==> src/rtl/multi_pulse_shaper_if.sv <==
`default_nettype none
// ============================================================================
// Module      : multi_pulse_shaper_if
// Description : Channel bus for multi_pulse_shaper. Carries the raw strobes,
//               the shared control bits and the conditioned per-channel outputs.
// Revision    : 1.0 - initial release
// ============================================================================
interface multi_pulse_shaper_if #(
  parameter int CH_NUM = 4
);
  logic [CH_NUM-1:0] iS;
  logic [1:0]        iMODE;
  logic              iRETRIG;
  logic              iCLR;
  logic [CH_NUM-1:0] oS;
  logic [CH_NUM-1:0] oLEVEL;
  logic [CH_NUM-1:0] oEDGE;
  logic [CH_NUM-1:0] oOVR;
  logic              oBUSY;

  // Shaper side: consumes strobes and controls, produces conditioned outputs
  modport slave (
    input  iS, iMODE, iRETRIG, iCLR,
    output oS, oLEVEL, oEDGE, oOVR, oBUSY
  );

  // Controller side: drives strobes and controls, observes outputs
  modport master (
    output iS, iMODE, iRETRIG, iCLR,
    input  oS, oLEVEL, oEDGE, oOVR, oBUSY
  );
endinterface
`default_nettype wire

==> src/rtl/multi_pulse_shaper.sv <==
`default_nettype none
// ============================================================================
// Module      : multi_pulse_shaper
// Description : N-channel strobe conditioner. Each channel runs
//               synchronizer -> debounce -> edge select -> retriggerable
//               pulse stretcher, with sticky overrun reporting.
// Revision    : 1.0 - initial release
// ============================================================================
module multi_pulse_shaper #(
  parameter int CH_NUM       = 4,
  parameter int SYNC_STAGES  = 2,
  parameter int DEBOUNCE_NUM = 4,
  parameter int EXPAND_NUM   = 8
) (
  input  wire                    CLK,
  input  wire                    RST_N,
  multi_pulse_shaper_if.slave    bus
);

  localparam int C_DB_W = $clog2(DEBOUNCE_NUM) + 1;
  localparam int C_EX_W = $clog2(EXPAND_NUM) + 1;
  localparam logic [C_DB_W-1:0] C_DB_MAX = C_DB_W'(DEBOUNCE_NUM - 1);
  localparam logic [C_EX_W-1:0] C_EX_MAX = C_EX_W'(EXPAND_NUM - 1);

  localparam logic [1:0] C_MODE_RISE = 2'b00;
  localparam logic [1:0] C_MODE_FALL = 2'b01;
  localparam logic [1:0] C_MODE_BOTH = 2'b10;

  logic [CH_NUM-1:0] w_sync;
  logic [CH_NUM-1:0] w_s;
  logic [CH_NUM-1:0] w_level;
  logic [CH_NUM-1:0] w_edge;
  logic [CH_NUM-1:0] w_ovr;

  // --------------------------------------------------------------------------
  // Synchronizer: zero stages only for strobes already in the CLK domain
  // --------------------------------------------------------------------------
  if (SYNC_STAGES == 0) begin : g_sync_bypass
    assign w_sync = bus.iS;
  end else begin : g_sync_chain
    logic [CH_NUM-1:0] r_sync [SYNC_STAGES];

    // Shift the raw strobes through the metastability chain
    always_ff @(posedge CLK or negedge RST_N) begin
      if (!RST_N) begin
        for (int i = 0; i < SYNC_STAGES; i++) begin
          r_sync[i] <= '0;
        end
      end else begin
        r_sync[0] <= bus.iS;
        for (int i = 1; i < SYNC_STAGES; i++) begin
          r_sync[i] <= r_sync[i-1];
        end
      end
    end

    assign w_sync = r_sync[SYNC_STAGES-1];
  end

  // --------------------------------------------------------------------------
  // Per-channel debounce, edge select and stretcher
  // --------------------------------------------------------------------------
  for (genvar gi = 0; gi < CH_NUM; gi++) begin : g_ch
    logic              r_lvl;
    logic [C_DB_W-1:0] r_db_cnt;
    logic              r_lvl_d;
    logic              r_s;
    logic              r_ovr;
    logic [C_EX_W-1:0] r_ex_cnt;
    logic              w_rise;
    logic              w_fall;
    logic              w_edge_ch;

    // Accept a new level only after it has persisted DEBOUNCE_NUM cycles
    always_ff @(posedge CLK or negedge RST_N) begin
      if (!RST_N) begin
        r_lvl    <= 1'b0;
        r_db_cnt <= '0;
      end else if (w_sync[gi] == r_lvl) begin
        r_db_cnt <= '0;
      end else if (r_db_cnt == C_DB_MAX) begin
        r_lvl    <= w_sync[gi];
        r_db_cnt <= '0;
      end else begin
        r_db_cnt <= r_db_cnt + 1'b1;
      end
    end

    // Keep last cycle's debounced level for edge detection
    always_ff @(posedge CLK or negedge RST_N) begin
      if (!RST_N) begin
        r_lvl_d <= 1'b0;
      end else begin
        r_lvl_d <= r_lvl;
      end
    end

    assign w_rise = r_lvl & ~r_lvl_d;
    assign w_fall = ~r_lvl & r_lvl_d;

    // Select which debounced transitions qualify as edges
    always_comb begin
      w_edge_ch = 1'b0;
      case (bus.iMODE)
        C_MODE_RISE: w_edge_ch = w_rise;
        C_MODE_FALL: w_edge_ch = w_fall;
        C_MODE_BOTH: w_edge_ch = w_rise | w_fall;
        default:     w_edge_ch = 1'b0;
      endcase
    end

    // Stretch qualifying edges; a refused retrigger only flags overrun and
    // the running countdown carries on so the pulse still ends on schedule
    always_ff @(posedge CLK or negedge RST_N) begin
      if (!RST_N) begin
        r_ex_cnt <= '0;
        r_s      <= 1'b0;
        r_ovr    <= 1'b0;
      end else if (bus.iCLR) begin
        r_ex_cnt <= '0;
        r_s      <= 1'b0;
        r_ovr    <= 1'b0;
      end else if (w_edge_ch && !r_s) begin
        r_ex_cnt <= C_EX_MAX;
        r_s      <= 1'b1;
      end else if (w_edge_ch && bus.iRETRIG) begin
        r_ex_cnt <= C_EX_MAX;
      end else begin
        if (w_edge_ch) begin
          r_ovr <= 1'b1;
        end
        if (r_ex_cnt != '0) begin
          r_ex_cnt <= r_ex_cnt - 1'b1;
        end else begin
          r_s <= 1'b0;
        end
      end
    end

    assign w_s[gi]     = r_s;
    assign w_level[gi] = r_lvl;
    assign w_edge[gi]  = w_edge_ch;
    assign w_ovr[gi]   = r_ovr;
  end

  assign bus.oS     = w_s;
  assign bus.oLEVEL = w_level;
  assign bus.oEDGE  = w_edge;
  assign bus.oOVR   = w_ovr;
  assign bus.oBUSY  = |w_s;

endmodule
`default_nettype wire
==> src/flat_wrapper.sv <==
// flat-port wrapper written by rule: the top's interface ports become plain ports
module multi_pulse_shaper_flat 
#(
  parameter int CH_NUM       = 4,
  parameter int SYNC_STAGES  = 2,
  parameter int DEBOUNCE_NUM = 4,
  parameter int EXPAND_NUM   = 8
)
  (CLK, RST_N, bus_iS, bus_iMODE, bus_iRETRIG, bus_iCLR, bus_oS, bus_oLEVEL, bus_oEDGE, bus_oOVR, bus_oBUSY);
  multi_pulse_shaper_if #(.CH_NUM(CH_NUM)) bus_i ();
  input  wire CLK;
  input  wire RST_N;
  input wire logic [$bits(bus_i.iS)-1:0] bus_iS;
  input wire logic [$bits(bus_i.iMODE)-1:0] bus_iMODE;
  input wire logic [$bits(bus_i.iRETRIG)-1:0] bus_iRETRIG;
  input wire logic [$bits(bus_i.iCLR)-1:0] bus_iCLR;
  output wire logic [$bits(bus_i.oS)-1:0] bus_oS;
  output wire logic [$bits(bus_i.oLEVEL)-1:0] bus_oLEVEL;
  output wire logic [$bits(bus_i.oEDGE)-1:0] bus_oEDGE;
  output wire logic [$bits(bus_i.oOVR)-1:0] bus_oOVR;
  output wire logic [$bits(bus_i.oBUSY)-1:0] bus_oBUSY;
  assign bus_i.iS = bus_iS;
  assign bus_i.iMODE = bus_iMODE;
  assign bus_i.iRETRIG = bus_iRETRIG;
  assign bus_i.iCLR = bus_iCLR;
  assign bus_oS = bus_i.oS;
  assign bus_oLEVEL = bus_i.oLEVEL;
  assign bus_oEDGE = bus_i.oEDGE;
  assign bus_oOVR = bus_i.oOVR;
  assign bus_oBUSY = bus_i.oBUSY;
  multi_pulse_shaper #(.CH_NUM(CH_NUM), .SYNC_STAGES(SYNC_STAGES), .DEBOUNCE_NUM(DEBOUNCE_NUM), .EXPAND_NUM(EXPAND_NUM)) u_core (.CLK(CLK), .RST_N(RST_N), .bus(bus_i));
endmodule
==> config.mk <==
export PLATFORM = asap7
export DESIGN_NAME = multi_pulse_shaper_flat
export DESIGN_NICKNAME = d
export VERILOG_FILES = /design/src/rtl/multi_pulse_shaper_if.sv /design/src/rtl/multi_pulse_shaper.sv /design/src/flat_wrapper.sv
export SDC_FILE = /design/constraint.sdc
export NUM_CORES = 1
export LEC_CHECK = 0
export BUFFER_PORTS_ARGS = -buffer_cell BUFx2_ASAP7_75t_R
export CORE_ASPECT_RATIO = 0.9
export CORE_MARGIN = 1
export CORE_UTILIZATION = 59
export CORNER = BC
export CTS_CLUSTER_SIZE = 40
export DETAILED_ROUTE_END_ITERATION = 6
export GPL_TIMING_DRIVEN = 0
export PLACE_DENSITY_LB_ADDON = 0.3
export REMOVE_ABC_BUFFERS = 1
export SLEW_MARGIN = 20
export SYNTH_ARGS = -nofsm -noshare
export SYNTH_HDL_FRONTEND = slang
export SYNTH_SLANG_ARGS = --single-unit
export TNS_END_PERCENT = 30
==> constraint.sdc <==
# times in ps, capacitances in fF
create_clock -name CLK -period 230 [get_ports CLK]
set_input_delay 23 -clock CLK [delete_from_list [all_inputs] [get_ports CLK]]
set_output_delay 23 -clock CLK [all_outputs]
set_load 0.5 [all_outputs]
# Word-level counts from Yosys, hierarchy flattened
# Index checks and enable logic that the tools add are counted.
# word_totals
in_bits,10
word_cells,182
regBits,52
# classes
add_sub_neg,8
n_reduce_logical,38
eq_ne,26
n_bitwise,24
muxes,60
# op_table
cell,count
$mux 4,16
$mux 1,32
$reduce_bool 4->1,8
$mux 3,8
$ne 3x2->1 const B,8
$ne 2x2->1 const B,8
$reduce_and 2->1,8
$sub 4x1->4 const B,4
$add 3x1->3 const B,4
$eq 3x2->1 const B,4
$not 1->1,12
$pmux 1 s3,4
$reduce_and 3->1,4
$and 1x1->1,8
$logic_and 1x1->1,8
$reduce_bool 2->1,4
$eq 1x1->1,4
$logic_not 1->1,4
$or 1x1->1,4
$reduce_or 4->1,1
$eq 2x1->1 const B,1
$eq 2x2->1 const B,1
$logic_not 2->1,1

# Logic depth before layout (Yosys ltp)
# Gate-level depths: netlist (run 1).
# logic_depth
ltp_word,8
ltp_mapped,5
depth_no_buf,4

# Worst setup path before layout (run 1)
# OpenSTA, ideal clock, no wires.
# synth_timing
path_kind,reg-to-reg
from,register u_core.g_ch[1].r_lvl
to,register u_core.g_ch[1].r_ex_cnt[3]
path_stages_with_launch,6
arrival_ps,164.9
period_less_slack_ps,170.9
setup_ps,5.9
required_ps,224.1
slack_ps,59.1
cell_sequence,DFFASRHQNx1 -> INVx5 -> OR4x2 -> AO32x1 -> BUFx6f -> OA211x2
# synth_between
elab_chain_cells,8
elab_cells_between_ends,11
# synth_lines
item,line_no,source
start: declaration,multi_pulse_shaper.sv:64,logic r_lvl;
start signal: assignment,multi_pulse_shaper.sv:82,r_lvl <= w_sync[gi];
$not 1->1,multi_pulse_shaper.sv:99,assign w_fall = ~r_lvl & r_lvl_d;
$and 1x1->1,multi_pulse_shaper.sv:99,
$or 1x1->1,multi_pulse_shaper.sv:107,C_MODE_BOTH: w_edge_ch = w_rise | w_fall;
$pmux 1 s3 (*),multi_pulse_shaper.sv:104,case (bus.iMODE)
$logic_and 1x1->1,multi_pulse_shaper.sv:126,end else if (w_edge_ch && bus.iRETRIG) begin
$mux 4,multi_pulse_shaper.sv:126,
$mux 4,multi_pulse_shaper.sv:123,end else if (w_edge_ch && !r_s) begin
$mux 4,multi_pulse_shaper.sv:119,end else if (bus.iCLR) begin
end signal: assignment,multi_pulse_shaper.sv:133,r_ex_cnt <= r_ex_cnt - 1'b1;
end: declaration,multi_pulse_shaper.sv:69,logic [C_EX_W-1:0] r_ex_cnt;
# Every way passes the cells marked *; elsewhere a longest branch is shown, timed or not.
# A chain may end at the register's enable or synchronous reset.

# Final worst setup path (run 1)
# layout_timing
from,register u_core.g_ch[1].r_lvl
to,output bus_oEDGE[1]
# layout_between
elab_chain_cells,4
elab_cells_between_ends,5
# layout_lines
item,line_no,source
$not 1->1,multi_pulse_shaper.sv:99,
$and 1x1->1,multi_pulse_shaper.sv:99,
$or 1x1->1,multi_pulse_shaper.sv:107,
$pmux 1 s3 (*),multi_pulse_shaper.sv:104,
end: declaration,flat_wrapper.sv:19,output wire logic [$bits(bus_i.oEDGE)-1:0] bus_oEDGE;
# Marks and branches as above.

==> qor.csv, run 1 <==
stage;metric;value;unit
detailed_routing;viasPerCell;5.931;
global_route;grt_pass1_vias;2047;
timing;fin_tns_setup;0;ps
detailed_routing;wl_per_cell;1.420;um
worst_setup_path;crit_slowest_cell;DFFASRHQNx1;
timing;fin_crit_sh;94.97;%
synthesis;synth-seq-area-share;55.23;%
floorplan;dieArea;95.64;um^2
clock_network;clock-sinks;52;
layout;nets;320;
clock_network;cts_made_buffers;5;
worst_setup_path;crit_family;flip-flops;
timing;hold_viol;0;
power;design_power_total;0.001195;W
synthesis;ys_types;24;
clock_network;cts-root-buf;BUFx2;
synthesis;ys_top_cells_by_area;DFFASRHQNx1 55%, AOI21x1 6.5%, INVx1 5.3%, XOR2x2 4.5%, BUFx2 3.7%;
place;place_hpwl;384.6;um
detailed_routing;first_pass_iters;2;
worst_setup_path;r2r-end;u_core.g_ch[1].r_ex_cnt[3];
status;status;finished clean;
hold_path;hp-class;in2async;
timing;finalMaxSlewViolations;0;
synthesis;netlist_area;35.69;um^2
worst_setup_path;critPathLaunchType;flop;
layout;drive_above_1_share;31.94;%
detailed_routing;drc;0;
timing;setup_viol;0;
worst_setup_path;worst-path-stages;5;
worst_setup_path;crit_path_end_kind;output pin;
synthesis;avgSynthCellArea;0.1532;um^2
floorplan;ios;27;
timing;tightest_slew;172.3;ps
global_route;grt_pass1_wl;885;um
worst_setup_path;required;207;ps
place;place_congestion;0.5263;
global_route;grt_overflow;0;
clock_network;cts_setup_buffers;0;
synthesis;synthCells;233;
floorplan;rows;27;
timing;rsz0062_at_grt;no;
worst_setup_path;cp-startpoint;u_core.g_ch[1].r_lvl;
global_route;grt_usage;7.220;%
timing;slew_headroom;46.17;%
place;io_buffer_count;26;
detailed_routing;initialDrtViolationCount;61;
flow_run;maxCapViolations;0;
layout;area_delta_synth_final;15.77;%
clock_network;clockBufferDepth;2;
detailed_routing;vias;2159;
power;power_leakage;18.55;nW
worst_setup_path;cp_max_fo;6;
clock_network;insertion_delay;42;ps
worst_setup_path;rr_startpoint;u_core.g_ch[1].r_lvl;
worst_setup_path;critPathCapture;bus_oEDGE[1];
layout;n_antenna_cell;0;
clock_network;cts-htree-levels;2;
worst_setup_path;arrival;195;ps
synthesis;yosysWarnings;1;
worst_setup_path;slowest_delay;65;ps
detailed_routing;drt_wl_total;517;um
synthesis;ys_seq_elements;52;
synthesis;yosysTopAreaCell;DFFASRHQNx1;
global_route;grt_max_degree;53;
synthesis;synth.top_cell.area_share;55.23;%
detailed_routing;drtAntennaViolNets;0;
timing;finClkSkew;4.113;ps
detailed_routing;wl_m2;178;um
power;powerDensity;28930;nW/um^2
clock_network;clk_pin_slew_worst_paths;33;ps
detailed_routing;dr_wl_m4;51;um
worst_setup_path;path_cells;INVx5 > OR3x4 > AO21x1 > NAND2x1 > BUFx2;
timing;max_freq;4578;MHz
floorplan;initial_core_util;60.04;%
clock_network;cts_resized;0;
detailed_routing;wl_m3;273;um
floorplan;core-area;59.44;um^2
timing;finalCriticalPeriod;218.4;ps
worst_setup_path;cp_num_buf_inv;2;
floorplan;die_h;9.378;um
clock_network;cts_tree;done;
worst_setup_path;reg2regPathDepth;4;
worst_setup_path;r2r_slack;42;ps
worst_setup_path;crit_type;reg2out;
power;irDropWorstVdd;5.365;mV
floorplan;die_x;10.20;um
-- cell usage after synthesis --
library cell / instances
DFFASRHQNx1: 52
OR4x2: 2
AOI211x1: 1
INVx1: 43
OA211x2: 10
AO32x1: 1
AND4x1: 5
AND3x1: 7
OR2x2: 12
INVx5: 1
XOR2x2: 10
OR3x4: 2
OR3x1: 7
BUFx2: 18
AOI21x1: 20
NAND2x1: 5
OA21x2: 8
AND2x2: 9
NOR2x1: 7
OAI21x1: 1
TIEHIx1: 1
BUFx6f: 1
OAI22x1: 3
AO21x1: 7
-- stage by stage --
| stage | util [%] | instances | instance area, um^2 | hold WS, ps | setup WS [ps] |
|---|---|---|---|---|---|
| CTS | 69.51 | 364 | 41.32 | 5.337 | 10.72 |
| detailed placement | 67.18 | 345 | 39.93 | 24.12 | 46.46 |
| floorplan | - | 265 | 36.46 | 6.097 | 56.20 |
| global route | 69.51 | 364 | 41.32 | 3.658 | 5.409 |
| global placement | 67.18 | 345 | 39.93 | 24.08 | 47.70 |
| finish | 69.51 | 364 | 41.32 | 4.540 | 11.57 |
-- kinds of logic after synthesis --
kind of cell              count (synthesis)  share of synthesized area [%]
DFF                                      52                          55.23
xor gates and xnor gates                 10                          4.493
AOI/OAI and AO/OA                        51                          16.18
other                                     1                         0.1225
buffers and inverters                    63                          9.641
and+or+nand+nor                          56                          14.34
-- timing repair --
item / 4_1_cts / 5_1_grt
hold buffers: 12 / 0
hold endpoints to repair: 4 / 0
endpoints found under the setup margin: 0 / 0
-- layout by cell type (no fill, tap or decap) --
cell type	synthesis	routed
OAI21x1	1	1
NOR2x1	7	7
AND4x1	5	5
OA21x2	8	8
OR4x2	2	2
AND3x1	7	7
AO32x1	1	1
OR2x2	12	12
OA211x2	10	10
AOI211x1	1	1
INVx5	1	1
AOI21x1	20	20
BUFx2	18	43
AND2x2	9	9
DFFASRHQNx1	52	52
OR3x1	7	7
TIEHIx1	1	52
NAND2x1	5	5
OR3x4	2	2
INVx1	43	43
AO21x1	7	7
XOR2x2	10	10
INVx3	0	2
OAI22x1	3	3
-- where the power goes --
part	internal (W)	switching [W]	leakage, nW
combinational	0.000287	0.000244	12.5
clock	0.0000351	0.000106	0.315
sequential	0.000416	0.000108	5.73
-- layout make-up --
type | count | area, um^2
timing repair buffer | 38 | 2.770
fill | 304 | 18.12
multi-input combinational | 117 | 12.50
sequential | 52 | 19.71
tie | 52 | 2.274
clock buffer | 5 | 0.3645
clock inverter | 2 | 0.1458
inverter | 44 | 1.983
tap | 54 | 1.575
-- flip-flops by register name, summed over array words and instances, names as in the netlist --
signal,count
u_core.g_ch.r_lvl_d,4
u_core.g_ch.r_ex_cnt,16
u_core.g_ch.r_ovr,4
u_core.g_ch.r_s,4
u_core.w_sync,4
u_core.g_ch.r_lvl,4
u_core.g_sync_chain.r_sync,4
u_core.g_ch.r_db_cnt,12
-- worst register-to-register path: stages, from the launching register on --
cell and delay [ps]:
DFFASRHQNx1 65, INVx5 12, OR4x2 36, AO32x1 36, OA211x2 36
-- how the worst min path moves through the flow --
stage	slack [ps]	start	depth (start not counted)	end
6_report	5	RST_N	1	u_core.g_ch[2].r_db_cnt[2]
5_1_grt	4	bus_iRETRIG	3	u_core.g_ch[1].r_ovr
4_1_cts	5	bus_iRETRIG	3	u_core.g_ch[1].r_ovr
3_5_place_dp	24	bus_iS[2]	1	u_core.g_sync_chain.r_sync[6]
3_3_place_gp	24	bus_iS[2]	1	u_core.g_sync_chain.r_sync[6]
2_1_floorplan	6	RST_N	0	u_core.g_ch[0].r_db_cnt[0]
-- routing by layer --
layer / global-route usage, % / vias to the layer above / part of all wire [%]
M1: - / 832 / -
M5: 1.925 / 0 / 2.7
M2: 15.33 / 1204 / 34
M4: 2.679 / 16 / 9.9
M6: 0 / 0 / 0
M3: 15.29 / 107 / 53
M7: 0 / - / 0
(Power assumes the default switching activity.)
==> run 2: changes to the inputs <==
- ABC_AREA: default -> 1
- GPL_ROUTABILITY_DRIVEN: default -> 1
==> qor.csv, run 2 <==
stage;metric;value;unit
layout;final_cell_mix;52 x DFFASRHQNx1, 52 x TIEHIx1, 46 x BUFx2, 31 x INVx1, 23 x NOR2x1;
place;dp.cells;352;
floorplan;rows;27;
worst_setup_path;r2r_slack;67;ps
synthesis;synthCells;240;
clock_network;clk_pin_slew_worst_paths;35;ps
global_route;grt_pass1_vias;1949;
global_route;grt_usage;6.668;%
worst_setup_path;crit_path_end_kind;output pin;
worst_setup_path;cp_max_fo;4;
detailed_routing;vias;2159;
timing;hold-worst-slack;4.808;ps
floorplan;dieArea;99.03;um^2
power;switching_share;40.40;%
synthesis;async_flop_share;100.0;%
synthesis;ys_top_cells_by_area;DFFASRHQNx1 53%, NOR2x1 5.4%, OAI21x1 5.0%, AOI21x1 3.8%, INVx1 3.6%;
floorplan;core-area;60.62;um^2
clock_network;cts-htree-levels;2;
synthesis;ys_types;24;
clock_network;cts_made_buffers;5;
place;place_hpwl;377.4;um
detailed_routing;drtAntennaViolNets;0;
detailed_routing;wl_m2;202;um
worst_setup_path;path_cells;INVx1 > NOR2x1 > AOI21x1 > INVx2 > BUFx2;
synthesis;synth.top_cell.area_share;52.87;%
timing;finalCriticalPeriod;206.1;ps
timing;finalMaxSlewViolations;0;
detailed_routing;dr_wl_m4;28;um
detailed_routing;first_pass_iters;2;
timing;fin_crit_sh;89.62;%
layout;n_antenna_cell;0;
worst_setup_path;critPathLaunchType;flop;
clock_network;insertion_delay;43;ps
layout;largest_reg_flops;16;
clock_network;cts_tree;done;
power;power_leakage;18.36;nW
flow_run;maxCapViolations;0;
power;p_comb_share;46.8;%
floorplan;die_x;10.38;um
worst_setup_path;crit_slowest_cell;DFFASRHQNx1;
worst_setup_path;crit_type;reg2out;
synthesis;synth_common_cells;52 x DFFASRHQNx1, 31 x INVx1, 23 x NOR2x1;
detailed_routing;initialDrtViolationCount;65;
power;powerDensity;28150;nW/um^2
detailed_routing;drt_wl_total;502;um
hold_path;hp-class;in2reg;
synthesis;ys_seq_elements;52;
layout;drive_above_1_share;28.04;%
worst_setup_path;required;207;ps
global_route;grt_overflow;0;
global_route;grt_pass1_wl;853;um
power;p_seq_share;39.4;%
floorplan;ios;27;
clock_network;cts-root-buf;BUFx2;
clock_network;clock-sinks;52;
layout;reg_top3;u_core.g_ch.r_ex_cnt (16), u_core.g_ch.r_db_cnt (12);
timing;max_freq;4851;MHz
synthesis;yosysWarnings;1;
timing;rsz0062_at_grt;no;
status;status;finished clean;
layout;area_delta_synth_final;16.23;%
power;p_sw;0.0004928;W
layout;nets;330;
power;intPower;0.0007269;W
layout;fillerInstances;328;
synthesis;synthFlopType;DFFASRHQNx1;
power;power.share.clock;13.8;%
layout;largest-register;u_core.g_ch.r_ex_cnt;
timing;fin_tns_setup;0;ps
clock_network;cts_setup_buffers;0;
place;io_buffer_count;26;
clock_network;clockBufferDepth;2;
synthesis;synth.most_common_cell;DFFASRHQNx1;
timing;finClkSkew;3.859;ps
place;pre_cts_ws;63.11;ps
place;place_congestion;0.5523;
worst_setup_path;slowest_delay;56;ps
power;irDropWorstVdd;5.858;mV
timing;hold_viol;0;
floorplan;initial_core_util;61.50;%
detailed_routing;wl_per_cell;1.339;um
floorplan;die_h;9.541;um
timing;setup_viol;0;
timing;slew_headroom;47.85;%
timing;timing.final.ws_setup;23.87;ps
timing;tightest_slew;166.9;ps
detailed_routing;wl_m3;253;um
layout;utilization;71.48;%
layout;layout.cells.non_filler;375;
synthesis;synth-seq-area-share;52.87;%
worst_setup_path;arrival;183;ps
synthesis;yosysTopAreaCell;DFFASRHQNx1;
global_route;grt_max_degree;53;
synthesis;avgSynthCellArea;0.1553;um^2
synthesis;netlist_area;37.28;um^2
detailed_routing;viasPerCell;5.757;
detailed_routing;drc;0;
[run 2: cell count changes after synthesis, sizes merged, moves of 5 or more]
| cell | before | now |
|---|---|---|
| AND4 | 5 | 0 |
| AND3 | 7 | 12 |
| OAI21 | 1 | 16 |
| XNOR2 | 0 | 6 |
| OR2 | 12 | 4 |
| NAND2 | 5 | 10 |
| NOR2 | 7 | 26 |
| OA211 | 10 | 0 |
| INV | 44 | 38 |
| AOI21 | 20 | 12 |
| OR3 | 9 | 1 |
[run 2: through the flow]
step           cell area (um^2)  total power [W]
3_5_place_dp              41.52         0.001057
4_1_cts                   43.33         0.001227
6_report                  43.33         0.001220
5_1_grt                   43.33         0.001262
2_1_floorplan             38.05        0.0009606
3_3_place_gp              41.52         0.001048
[run 2: power by group through the flow]
stage | Combinational [W] | Sequential (W) | Clock (W)
finish | 0.000571 | 0.000481 | 0.000168
detailed placement | 0.000566 | 0.000491 | 0
global route | 0.000597 | 0.000487 | 0.000178
global placement | 0.000560 | 0.000488 | 0
CTS | 0.000574 | 0.000481 | 0.000171
floorplan | 0.000478 | 0.000483 | 0
[run 2: worst paths after layout]
path	startpoint	end	depth (start not counted)
max in group asynchronous	RST_N	u_core.g_ch[3].r_lvl	1
worst max-delay path	u_core.g_ch[1].r_lvl	bus_oEDGE[1]	5
worst min-delay path	bus_iRETRIG	u_core.g_ch[0].r_ex_cnt[3]	3
worst max register to register	u_core.g_ch[0].r_lvl	u_core.g_ch[0].r_ex_cnt[1]	6
worst min register to register	u_core.g_sync_chain.r_sync[6]	u_core.w_sync[2]	1
min in group asynchronous	RST_N	u_core.g_ch[0].r_s	1
[run 2: critical path, delay by kind of cell, from the launching register on]
family | cells | cell delay [ps]
AOI/OAI and AO/OA | 1 | 19
and+or+nand+nor | 1 | 16
DFF | 1 | 56
buffers and inverters | 3 | 49
[run 2: per-layer routing]
metal,vias to the layer above,global-route usage (%),part of all wire (%)
M1,846,-,-
M2,1207,14.35,40
M3,83,14.08,50
M4,23,1.698,5.6
M5,0,2.413,3.6
M6,0,0,0
M7,-,0,0
[run 2: area by class of cell]
type	instances	area, um^2	share of cell area, %
Sequential cell	52	19.71	45.49
Inverter	38	1.764	4.071
Tie cell	52	2.274	5.249
Clock buffer	6	0.5395	1.245
Timing Repair Buffer	41	2.989	6.898
Tap cell	54	1.575	3.634
Multi-Input combinational cell	130	14.30	33.01
Clock inverter	2	0.1750	0.4038
[run 2: cell families (layout without fill, tap and decap cells)]
family,after synthesis,after routing,synth area share (%)
other,1,52,0.1173
flip-flops,52,52,52.87
buffers and inverters,57,87,8.643
XOR/XNOR,12,12,5.162
AND/OR/NAND/NOR,69,69,18.07
AO/OA/AOI/OAI,49,49,15.13
[run 2: what timing repair did]
item,4_1_cts,5_1_grt
resized for setup,0,0
hold buffers,15,0
hold endpoints to repair,10,0
==> run 3: changes to the inputs <==
--- a/config.mk
+++ b/config.mk
@@ -8,6 +8,6 @@
 export ABC_AREA = 1
-export BUFFER_PORTS_ARGS = -buffer_cell BUFx2_ASAP7_75t_R
+export BUFFER_PORTS_ARGS = -buffer_cell BUFx4_ASAP7_75t_R
 export CORE_ASPECT_RATIO = 0.9
 export CORE_MARGIN = 1
-export CORE_UTILIZATION = 59
+export CORE_UTILIZATION = 60
 export CORNER = BC
==> constraint.sdc (replaced) <==
# times in ps, capacitances in fF
create_clock -name CLK -period 270 [get_ports CLK]
set_input_delay 13.5 -clock CLK [delete_from_list [all_inputs] [get_ports CLK]]
set_output_delay 13.5 -clock CLK [all_outputs]
set_load 0.5 [all_outputs]
==> qor.csv, run 3 (synthesis results as in run 2) <==
stage;metric;value;unit
worst_setup_path;crit_type;reg2out;
worst_setup_path;required;257;ps
worst_setup_path;arrival;188;ps
worst_setup_path;critPathLaunchType;flop;
global_route;grt_pass1_vias;2057;
layout;final_cell_mix;52 x DFFASRHQNx1, 52 x TIEHIx1, 31 x INVx1, 26 x BUFx4;
global_route;grt_overflow;0;
detailed_routing;drtAntennaViolNets;0;
layout;utilization;73.57;%
layout;fillerInstances;311;
timing;max_freq;4966;MHz
floorplan;rows;27;
worst_setup_path;r2r_slack;106;ps
worst_setup_path;crit_slowest_cell;DFFASRHQNx1;
floorplan;ios;27;
layout;area_delta_synth_final;18.85;%
timing;slew_headroom;47.14;%
status;status;finished clean;
floorplan;core-area;60.23;um^2
layout;largest-register;u_core.g_ch.r_ex_cnt;
worst_setup_path;cp_max_fo;4;
global_route;grt_max_degree;53;
place;place_congestion;0.5477;
detailed_routing;wl_per_cell;1.310;um
power;p_seq_share;38.6;%
power;irDropWorstVdd;4.619;mV
detailed_routing;first_pass_iters;3;
detailed_routing;drc;0;
power;p_sw;0.0004189;W
detailed_routing;initialDrtViolationCount;46;
flow_run;maxCapViolations;0;
floorplan;die_h;9.477;um
power;power_leakage;19.32;nW
clock_network;clockBufferDepth;2;
worst_setup_path;r2r-end;u_core.g_ch[0].r_ex_cnt[0];
global_route;grt_pass1_wl;878;um
power;intPower;0.0006439;W
floorplan;initial_core_util;61.90;%
layout;reg_top3;u_core.g_ch.r_ex_cnt (16), u_core.g_ch.r_db_cnt (12);
worst_setup_path;cp-startpoint;u_core.g_ch[1].r_lvl;
power;p_comb_share;48.1;%
layout;nets;333;
timing;fin_crit_sh;74.59;%
detailed_routing;vias;2161;
timing;finalCriticalPeriod;201.4;ps
power;switching_share;39.41;%
place;io_buffer_count;26;
timing;setup_viol;0;
clock_network;cts-htree-levels;2;
timing;finalMaxSlewViolations;0;
clock_network;clk_pin_slew_worst_paths;35;ps
timing;fin_tns_setup;0;ps
place;place_hpwl;374.6;um
detailed_routing;drt_wl_total;495;um
clock_network;clock-sinks;52;
worst_setup_path;reg2regPathDepth;6;
power;power.share.clock;13.4;%
timing;hold_viol;0;
layout;largest_reg_flops;16;
worst_setup_path;rr_startpoint;u_core.g_ch[0].r_lvl;
hold_path;hp-class;in2reg;
clock_network;cts_made_buffers;5;
worst_setup_path;critPathCapture;bus_oEDGE[1];
clock_network;cts_tree;done;
global_route;grt_usage;6.872;%
layout;drive_above_1_share;28.70;%
detailed_routing;viasPerCell;5.717;
timing;tightest_slew;169.2;ps
floorplan;die_x;10.31;um
timing;finClkSkew;4.161;ps
worst_setup_path;slowest_delay;56;ps
power;powerDensity;23990;nW/um^2
layout;n_antenna_cell;0;
timing;rsz0062_at_grt;no;
clock_network;cts-root-buf;BUFx2;
worst_setup_path;crit_path_end_kind;output pin;
floorplan;dieArea;97.69;um^2
clock_network;insertion_delay;42;ps
clock_network;cts_setup_buffers;0;
worst_setup_path;path_cells;INVx1 > NOR2x1 > AOI21x1 > INVx2 > BUFx4;
run 3: changes by cell type in the layout (fill, tap and decap cells not counted), sizes merged:
cell / previous run / this run
BUF: 47 / 50
run 3: per-stage QoR:
stage	instances	power, W	hold WS, ps	instance area, um^2	setup WS [ps]
4_1_cts	378	0.001068	1.043	44.31	67.20
3_3_place_gp	352	0.0009159	19.74	42.28	113.9
6_report	378	0.001063	1.532	44.31	68.62
2_1_floorplan	272	0.0008183	-3.404	38.05	123.3
5_1_grt	378	0.001102	0.4785	44.31	59.43
3_5_place_dp	352	0.0009242	19.77	42.28	112.5
run 3: timing repair:
action / CTS / global route
hold endpoints to repair: 63 / 0
gates resized for setup: 0 / 0
hold buffers: 18 / 0
run 3: layer usage:
metal | track usage [%] | up-vias | routed length [um]
M2 | 14.38 | 1192 | 190
M4 | 2.280 | 19 | 34
M3 | 14.84 | 98 | 255
M7 | 0 | - | 0
M1 | - | 852 | -
M5 | 1.943 | 0 | 15
M6 | 0 | 0 | 0
run 3: worst max-delay path: cells and delay by family (launching register included):
| family | cells | cell delay [ps] |
|---|---|---|
| AOI/OAI and AO/OA | 1 | 18 |
| buffers and inverters | 3 | 54 |
| and+or+nand+nor | 1 | 16 |
| DFF | 1 | 56 |
run 3: final cells by class:
| type | count | area, um^2 | share of cell area (%) |
|---|---|---|---|
| tie cells | 52 | 2.274 | 5.133 |
| clock buffers | 6 | 0.5395 | 1.218 |
| inverters | 38 | 1.764 | 3.982 |
| well taps | 54 | 1.575 | 3.554 |
| flip-flops and latches | 52 | 19.71 | 44.49 |
| clock inverters | 2 | 0.1750 | 0.3949 |
| repair buffers | 44 | 3.966 | 8.950 |
| multi-input cells | 130 | 14.30 | 32.28 |
run 3: worst min-delay path by stage:
stage	endpoint	slack [ps]	from	depth (start not counted)
detailed placement	u_core.g_sync_chain.r_sync[6]	20	bus_iS[2]	1
CTS	u_core.g_ch[3].r_ex_cnt[3]	1	bus_iCLR	4
floorplan	u_core.g_ch[0].r_db_cnt[0]	-3	RST_N	0
global placement	u_core.g_sync_chain.r_sync[6]	20	bus_iS[2]	1
global route	u_core.g_ch[3].r_ex_cnt[3]	0.5	bus_iCLR	4
finish	u_core.g_ch[3].r_ex_cnt[3]	2	bus_iCLR	4
run 3: power by group through the flow:
stage | Combinational, W | Sequential [W] | Clock (W)
CTS | 0.000513 | 0.000411 | 0.000144
floorplan | 0.000407 | 0.000411 | 0
finish | 0.000511 | 0.000410 | 0.000142
detailed placement | 0.000506 | 0.000419 | 0
global placement | 0.000500 | 0.000415 | 0
global route | 0.000535 | 0.000415 | 0.000151
